File: config.mk
export PLATFORM = ihp-sg13g2
export DESIGN_NAME = branch_resolve_unit
export DESIGN_NICKNAME = d
export VERILOG_FILES = /design/src/rtl/branch_resolve_unit_pkg.sv /design/src/rtl/branch_resolve_unit_compare.sv /design/src/rtl/branch_resolve_unit.sv
export SDC_FILE = /design/constraint.sdc
export NUM_CORES = 1
export LEC_CHECK = 0
export ABC_AREA = 1
export BUFFER_PORTS_ARGS = -buffer_cell sg13g2_buf_2
export CORE_MARGIN = 24
export CORE_UTILIZATION = 30
export DETAILED_ROUTE_END_ITERATION = 12
export PLACE_DENSITY = 0.61
export SETUP_SLACK_MARGIN = 0.1
export SYNTH_ARGS = -nofsm -noshare
export SYNTH_HDL_FRONTEND = slang
export SYNTH_SLANG_ARGS = --single-unit
File: constraint.sdc
create_clock -name clk -period 3.5 [get_ports clk]
set_clock_uncertainty 0.15 [all_clocks]
set_input_delay 0.175 -clock clk [delete_from_list [all_inputs] [get_ports clk]]
set_output_delay 0.175 -clock clk [all_outputs]
set_load 0.01 [all_outputs]
File: src/rtl/branch_resolve_unit_pkg.sv
// Shared core definitions for jump/branch resolution:
// opcode values and the registered result record.
package branch_resolve_unit_pkg;

  localparam int unsigned OP_JAL  = 24;
  localparam int unsigned OP_JALR = 25;
  localparam int unsigned OP_BEQ  = 26;
  localparam int unsigned OP_BNE  = 27;
  localparam int unsigned OP_BLT  = 28;
  localparam int unsigned OP_BGE  = 29;
  localparam int unsigned OP_BLTU = 30;
  localparam int unsigned OP_BGEU = 31;

  typedef struct packed {
    logic       jb_enable;
    logic       mispredict;
    logic       misalign_exc;
    logic       write_req;
    logic [4:0] write_addr;
  } jb_result_t;

endpackage

File: src/rtl/branch_resolve_unit_compare.sv
// Operand comparator for conditional branches:
// equality, signed less-than and unsigned less-than.
module branch_compare #(
  parameter int XLEN = 32
) (
  input  logic [XLEN-1:0] a,
  input  logic [XLEN-1:0] b,
  output logic            eq,
  output logic            lt,
  output logic            ltu
);

  assign eq  = (a == b);
  assign lt  = ($signed(a) < $signed(b));
  assign ltu = (a < b);

endmodule

File: src/rtl/branch_resolve_unit.sv
// Resolves JAL/JALR/branches into a registered redirect,
// link write-back and misprediction statistics.
module branch_resolve_unit
  import branch_resolve_unit_pkg::*;
#(
  parameter int XLEN  = 32,
  parameter int OP_W  = 6,
  parameter int CNT_W = 16
) (
  input  logic             clk,
  input  logic             reset,
  input  logic             flush,
  input  logic             in_valid,
  output logic             in_ready,
  input  logic [XLEN-1:0]  pc,
  input  logic [XLEN-1:0]  src1_value,
  input  logic [XLEN-1:0]  src2_value,
  input  logic [XLEN-1:0]  imm,
  input  logic [4:0]       rd,
  input  logic [OP_W-1:0]  operation_con,
  input  logic             pred_taken,
  input  logic [XLEN-1:0]  pred_target,
  output logic             out_valid,
  input  logic             out_ready,
  output logic             jb_enable,
  output logic [XLEN-1:0]  jb_target_pc,
  output logic             mispredict,
  output logic             misalign_exc,
  output logic             write_req,
  output logic [4:0]       write_addr,
  output logic [XLEN-1:0]  write_data,
  output logic [CNT_W-1:0] branch_cnt,
  output logic [CNT_W-1:0] mispred_cnt
);

  logic eq, lt, ltu;

  branch_compare #(.XLEN(XLEN)) u_cmp (
    .a   (src1_value),
    .b   (src2_value),
    .eq  (eq),
    .lt  (lt),
    .ltu (ltu)
  );

  logic op_jal, op_jalr, op_beq, op_bne;
  logic op_blt, op_bge, op_bltu, op_bgeu;

  assign op_jal  = operation_con == OP_W'(OP_JAL);
  assign op_jalr = operation_con == OP_W'(OP_JALR);
  assign op_beq  = operation_con == OP_W'(OP_BEQ);
  assign op_bne  = operation_con == OP_W'(OP_BNE);
  assign op_blt  = operation_con == OP_W'(OP_BLT);
  assign op_bge  = operation_con == OP_W'(OP_BGE);
  assign op_bltu = operation_con == OP_W'(OP_BLTU);
  assign op_bgeu = operation_con == OP_W'(OP_BGEU);

  logic            is_jb;
  logic            taken;
  logic [XLEN-1:0] sum;
  logic [XLEN-1:0] target;
  logic [XLEN-1:0] seq_pc;
  logic            mp_raw;
  jb_result_t      nxt;

  always_comb begin
    is_jb = 1'b1;
    taken = 1'b0;
    unique case (1'b1)
      op_jal:  taken = 1'b1;
      op_jalr: taken = 1'b1;
      op_beq:  taken = eq;
      op_bne:  taken = !eq;
      op_blt:  taken = lt;
      op_bge:  taken = !lt;
      op_bltu: taken = ltu;
      op_bgeu: taken = !ltu;
      default: is_jb = 1'b0;
    endcase
  end

  always_comb begin
    sum    = (op_jalr ? src1_value : pc) + imm;
    target = op_jalr ? {sum[XLEN-1:1], 1'b0} : sum;
    seq_pc = pc + XLEN'(4);
    mp_raw = (taken != pred_taken)
           || (taken && (target != pred_target));
    nxt              = '0;
    nxt.misalign_exc = taken && (target[1:0] != 2'b00);
    nxt.mispredict   = mp_raw && !nxt.misalign_exc;
    nxt.jb_enable    = nxt.mispredict;
    nxt.write_req    = (op_jal || op_jalr)
                     && (rd != 5'd0)
                     && !nxt.misalign_exc;
    nxt.write_addr   = rd;
  end

  jb_result_t      res_q;
  logic [XLEN-1:0] target_q;
  logic [XLEN-1:0] link_q;
  logic            valid_q;
  logic            fire;
  logic            consume;

  assign in_ready = !valid_q || out_ready;
  assign fire     = in_valid && in_ready;
  assign consume  = valid_q && out_ready;

  always_ff @(posedge clk) begin
    if (reset) begin
      valid_q     <= 1'b0;
      res_q       <= '0;
      target_q    <= '0;
      link_q      <= '0;
      branch_cnt  <= '0;
      mispred_cnt <= '0;
    end else if (flush) begin
      valid_q <= 1'b0;
    end else begin
      if (consume) begin
        if (branch_cnt != '1)
          branch_cnt <= branch_cnt + CNT_W'(1);
        if (res_q.mispredict && mispred_cnt != '1)
          mispred_cnt <= mispred_cnt + CNT_W'(1);
      end
      if (fire) begin
        valid_q <= is_jb;
        if (is_jb) begin
          res_q    <= nxt;
          target_q <= taken ? target : seq_pc;
          link_q   <= seq_pc;
        end
      end else if (out_ready) begin
        valid_q <= 1'b0;
      end
    end
  end

  assign out_valid    = valid_q;
  assign jb_enable    = res_q.jb_enable;
  assign mispredict   = res_q.mispredict;
  assign misalign_exc = res_q.misalign_exc;
  assign write_req    = res_q.write_req;
  assign write_addr   = res_q.write_addr;
  assign jb_target_pc = target_q;
  assign write_data   = link_q;

endmodule

==> results of run 1 <==
-- logic make-up (layout without fill, tap and decap cells) --
| group | count (synthesis) | in the layout | share of synthesized area |
|---|---|---|---|
| flip-flops | 105 | 105 | 0.343 |
| other | 1 | 105 | 0.000484 |
| AO/OA/AOI/OAI | 272 | 272 | 0.167 |
| buffers and inverters | 203 | 660 | 0.0829 |
| XOR/XNOR | 77 | 77 | 0.0746 |
| AND/OR/NAND/NOR | 597 | 597 | 0.332 |
-- metal layers --
layer   GRT usage  routed length (um)  up-vias
Metal5          0                   0        -
Metal4   0.000881                1120        0
Metal3      0.143               22300      177
Metal2      0.188               23800     4208
Metal1          -                   -     5124
-- where the power goes --
group | switching [mW] | internal (mW) | total, mW
registers | 0.00502 | 1.64 | 1.65
clock network | 0.396 | 0.691 | 1.09
logic | 0.300 | 0.242 | 0.543
total | 0.701 | 2.57 | 3.28
-- worst paths after layout --
kind,endpoint,slack (ns),cells past startpoint
setup / recovery,mispredict$_SDFFE_PP0P_,0.15,40
hold / removal,write_data[21]$_SDFFE_PP0P_,0.04,3
setup reg to reg,branch_cnt[14]$_SDFFE_PP0P_,0.80,30
hold reg to reg,write_addr[1]$_SDFFE_PP0P_,0.14,2
-- sequential cells by signal, summed over array words and instances, names as in the netlist --
signal,flops
jb_target_pc,32
mispredict,1
misalign_exc,1
branch_cnt,16
write_req,1
mispred_cnt,16
write_data,32
write_addr,5
out_valid,1
-- cells in the final DEF, fill, tap and decap left out, types with 2 or more instances in the layout --
| cell type | instances |
|---|---|
| o21ai_1 | 117 |
| nor3_2 | 7 |
| a21o_1 | 4 |
| a21oi_1 | 142 |
| buf_8 | 3 |
| inv_1 | 154 |
| buf_2 | 285 |
| tiehi | 105 |
| xnor2_1 | 62 |
| buf_4 | 2 |
| nand3_1 | 56 |
| nand2_2 | 43 |
| nand2b_1 | 43 |
| inv_2 | 13 |
| nand4_1 | 9 |
| nand3b_1 | 6 |
| xor2_1 | 15 |
| nor2b_1 | 34 |
| and2_1 | 8 |
| nor2_1 | 137 |
| nor3_1 | 36 |
| nor4_1 | 3 |
| dfrbpq_1 | 105 |
| dlygate4sd3_1 | 26 |
| buf_16 | 17 |
| a22oi_1 | 8 |
| nor2_2 | 15 |
| buf_1 | 160 |
| nand2_1 | 198 |
-- metrics by stage --
stage / hold WS (ns) / setup WS, ns / total power, mW / TNS, ns
detailed placement: 0.134 / -0.179 / 2.17 / -0.179
finish: 0.0363 / 0.145 / 3.28 / 0
global route: 0.0129 / -0.131 / 3.41 / -0.131
global placement: 0.129 / -0.103 / 2.16 / -0.103
CTS: 0.000682 / 0.108 / 3.30 / 0
floorplan: 0.0837 / 0.469 / 1.96 / 0
-- critical path: cells and delay by family --
family | cells | cell delay, ns
xor+xnor | 1 | 0.15
simple gates | 33 | 2.27
buf+inv | 4 | 0.66
compound gates | 2 | 0.11
-- final cells by class --
class / count / area (um^2) / area share
multi-input cells: 946 / 8630 / 0.421
flip-flops and latches: 105 / 5140 / 0.251
repair buffers: 476 / 4290 / 0.209
inverters: 160 / 894 / 0.0436
tie cells: 105 / 762 / 0.0371
clock buffers: 17 / 749 / 0.0365
clock inverters: 7 / 38.1 / 0.00186
-- what timing repair did --
item / in CTS / in global routing
hold buffers: 25 / 1
setup buffers: 0 / 19
gates resized for setup: 0 / 30
endpoints found under the hold margin: 25 / 1
setup endpoints to repair: 0 / 4
==> impl_metrics.env, run 1 <==
export IMPL_status="finished, violations left"
export IMPL_violations="max-fanout violations"
export IMPL_cp_end_kind="flip-flop"
export IMPL_clock_latency_ns=0.31
export IMPL_worstPathMaxFanout=4
export IMPL_layout_drive_gt1_share=0.213
export IMPL_startpoint_type="primary input"
export IMPL_gp_congestion=0.593
export IMPL_synthTopCellsByArea="dfrbpq_1 34%, nand2_1 9.9%, a21oi_1 8.6%"
export IMPL_grt_max_degree=17
export IMPL_hold_violations=0
export IMPL_ys_flop_type="dfrbpq_1"
export IMPL_ys_types=30
export IMPL_routedWlPerCell_um=26.0
export IMPL_worstHoldStart="pc[21]"
export IMPL_die_y_um=272
export IMPL_drc_errors=0
export IMPL_ios=284
export IMPL_diodes=0
export IMPL_viasPerCell=5.24
export IMPL_fin_crit_sh=0.959
export IMPL_ys_seq_elements=105
export IMPL_yosysTopAreaCellShare=0.343
export IMPL_final_cell_area_um2=20500
export IMPL_start_util=0.306
export IMPL_yosysTopAreaCell="dfrbpq_1"
export IMPL_p_leak_nw=1850
export IMPL_firstDrtPassIters=4
export IMPL_grt_antenna_before_repair=0
export IMPL_min_period_ns=3.35
export IMPL_final_cells=1816
export IMPL_drtIter0Drc=349
export IMPL_grt_overflow_total=0
export IMPL_n_tap_cell=0
export IMPL_crit_slowest_cell="dlygate4sd3_1"
export IMPL_rsz0062_at_grt="yes"
export IMPL_grt_pass1_wl_um=67100
export IMPL_core_um2=48900
export IMPL_area_growth_pct=36.8
export IMPL_netlist_area_um2=15000
export IMPL_clock_sinks=105
export IMPL_startpoint="pc[2]"
export IMPL_ant_nets=0
export IMPL_peakVddDrop_uv=3330
export IMPL_syn_inst=1255
export IMPL_clockBufferDepth=2
export IMPL_clk_pin_slew_worst_paths_ns=0.03
export IMPL_worst_pin_slew_ns=0.338
export IMPL_cts_buffers=17
export IMPL_fmax_mhz=298
export IMPL_drv_fanout=1
export IMPL_finalMaxSlewViolations=0
export IMPL_worstPathRequired_ns=3.53
export IMPL_crit_type="in2reg"
export IMPL_ys_warn_count=1
export IMPL_relSlewSlack=0.865
export IMPL_yosysSeqAreaShare=0.343
export IMPL_maxCapViolations=0
export IMPL_crit_top_cell="nand2_2"
export IMPL_slowest_delay_ns=0.39
export IMPL_worstHoldPathType="in2reg"
export IMPL_dp_hpwl_um=40400
export IMPL_cts_tree="built"
export IMPL_crit_arrival_ns=3.39
export IMPL_synthTopCellsByCount="204 x nand2_1, 159 x inv_1, 142 x a21oi_1"
export IMPL_h_tree_depth=4
export IMPL_numPlacedInstances=1747
export IMPL_powerDensity_nw_per_um2=160
export IMPL_finalSetupViolCount=0
export IMPL_fin_util=0.419
export IMPL_cts_root_buf="buf_8"
export IMPL_placed_area_um2=19000
export IMPL_via_count=9509
export IMPL_n_fill_cell=3278
export IMPL_io_buffers=283
export IMPL_grtUsageTotal=0.0820
export IMPL_grt_pass1_vias=9590
export IMPL_rr_startpoint="branch_cnt[2]$_SDFFE_PP0P_"
export IMPL_syn_avg_cell_area_um2=11.9
export IMPL_fp_dieArea_um2=73700
export IMPL_die_w_um=272
export IMPL_rows=58
export IMPL_synth_most_common_cell="nand2_1"
export IMPL_layout_nets=1988
export IMPL_postRouteWirelength_um=47200
No activity file was read; power rests on OpenSTA's default activity.
==> run 2: changes to the inputs <==
Settings changed: CORE_MARGIN 24 to default, RECOVER_POWER from default to 100, SLEW_MARGIN from default to 30.
==> run 2 against run 1 <==
  * The flow still finishes with violations (max-fanout violations)
  * First-iteration DRC count grew 4.6%
  * Via count increased by 0.42%
  * Clock-buffer cell count is the same
  * Sequential share of layout area is 0.26 points higher
  * Total power hardly changed
  * Core utilization shrank 0.43 points
  * Setup slack gained 0.070 ns
  * Register-to-register slack got worse by 0.03 ns
  * Non-clock buffer count grew 2
  * Design area down 1.0%
  * Maximum frequency increased by 2.1%
  * Critical path depth shrank 5
  * Largest power group unchanged
==> impl_metrics.env, run 2 (same netlist as run 1, synthesis figures left out) <==
export IMPL_status="finished, violations left"
export IMPL_violations="max-fanout violations"
export IMPL_core_um2=48900
export IMPL_fin_util=0.415
export IMPL_grt_pass1_vias=9842
export IMPL_dp_hpwl_um=38500
export IMPL_worstPathRequired_ns=3.52
export IMPL_wl_metal4_um=946
export IMPL_worstHoldPathType="in2reg"
export IMPL_via_count=9549
export IMPL_layout_nets=1990
export IMPL_crit_arrival_ns=3.30
export IMPL_gp_congestion=0.586
export IMPL_cts_root_buf="buf_8"
export IMPL_postRouteWirelength_um=45000
export IMPL_clockBufferDepth=2
export IMPL_min_period_ns=3.28
export IMPL_diodes=0
export IMPL_layout_common_cells="268 x buf_1, 200 x nand2_1, 181 x buf_2"
export IMPL_finalSetupViolCount=0
export IMPL_worst_pin_slew_ns=0.313
export IMPL_crit_top_cell="nand3_1"
export IMPL_fin_ws_ns=0.215
export IMPL_drtIter0Drc=365
export IMPL_p_leak_nw=1860
export IMPL_rsz0062_at_grt="yes"
export IMPL_fin_crit_sh=0.939
export IMPL_finalMaxSlewViolations=0
export IMPL_maxCapViolations=0
export IMPL_pre_cts_slack_ns=-0.123
export IMPL_mostFrequentLayoutCell="buf_1"
export IMPL_n_tap_cell=0
export IMPL_grt_pass1_wl_um=66400
export IMPL_relSlewSlack=0.875
export IMPL_grt_overflow_total=0
export IMPL_clock_latency_ns=0.31
export IMPL_cts_buffers=17
export IMPL_ant_nets=0
export IMPL_drv_fanout=1
export IMPL_metal2_length_um=22600
export IMPL_die_w_um=259
export IMPL_area_growth_pct=35.4
export IMPL_r2r_setup_slack_ns=0.77
export IMPL_hold_violations=0
export IMPL_fp_dieArea_um2=66800
export IMPL_firstDrtPassIters=5
export IMPL_powerDensity_nw_per_um2=161
export IMPL_slowest_delay_ns=0.37
export IMPL_grt_antenna_before_repair=0
export IMPL_routedWlPerCell_um=24.7
export IMPL_cp_end_kind="flip-flop"
export IMPL_crit_type="in2reg"
export IMPL_cts_tree="built"
export IMPL_viasPerCell=5.25
export IMPL_start_util=0.306
export IMPL_grt_max_degree=17
export IMPL_worstPathMaxFanout=4
export IMPL_ios=284
export IMPL_grtUsageTotal=0.0870
export IMPL_die_y_um=259
export IMPL_clock_sinks=105
export IMPL_fmax_mhz=304
export IMPL_io_buffers=283
export IMPL_h_tree_depth=4
export IMPL_rows=58
export IMPL_wl_metal3_um=21400
export IMPL_startpoint_type="primary input"
export IMPL_peakVddDrop_uv=1680
export IMPL_layout_drive_gt1_share=0.152
export IMPL_clk_pin_slew_worst_paths_ns=0.03
export IMPL_drc_errors=0
export IMPL_crit_slowest_cell="dlygate4sd3_1"
-- run 2: critical path, delay by kind of cell --
kind,cells,cell delay (ns)
buffers and inverters,4,0.63
AND/OR/NAND/NOR,25,1.83
XOR/XNOR,3,0.43
AO/OA/AOI/OAI,3,0.26
-- run 2: path summary, 6_finish.rpt --
path	startpoint	endpoint	cells after the start
hold / removal	pc[0]	write_data[0]$_SDFFE_PP0P_	5
setup / recovery	pc[2]	mispredict$_SDFFE_PP0P_	35
hold reg to reg	write_data[5]$_SDFFE_PP0P_	write_data[5]$_SDFFE_PP0P_	2
setup reg to reg	branch_cnt[2]$_SDFFE_PP0P_	branch_cnt[14]$_SDFFE_PP0P_	30
-- run 2: metrics by stage --
stage	TNS (ns)	power [mW]	cell area (um^2)	instances	hold WS (ns)
finish	0	3.28	20300	1818	0.0251
global route	-0.101	3.42	20300	1818	0.0175
CTS	0	3.30	20200	1794	0.000571
detailed placement	-0.123	2.17	19000	1746	0.137
global placement	-0.111	2.17	19000	1746	0.130
floorplan	0	1.96	15700	1359	0.0837
-- run 2: repair_timing --
action / in CTS / in global routing
hold buffers: 24 / 0
resized for setup: 0 / 24
setup endpoints to repair: 0 / 3
setup buffers: 0 / 24
endpoints found under the hold margin: 25 / 0
-- run 2: report_power, final --
group	total [mW]	internal (mW)	switching, mW
registers	1.65	1.64	0.00524
clock network	1.09	0.691	0.400
logic	0.540	0.239	0.301
total	3.28	2.57	0.706
-- run 2: layer usage --
layer	track usage	vias up	part of all wire
Metal3	0.153	159	0.48
Metal2	0.199	4266	0.50
Metal1	-	5124	-
Metal5	0	-	0
Metal4	0	0	0.021
-- run 2: final cells by class --
cell class / count / area [um^2]
fillers: 3265 / 28600
multi-input cells: 946 / 8630
flip-flops and latches: 105 / 5140
repair buffers: 478 / 4090
inverters: 160 / 884
tie cells: 105 / 762
clock buffers: 17 / 749
clock inverters: 7 / 38.1
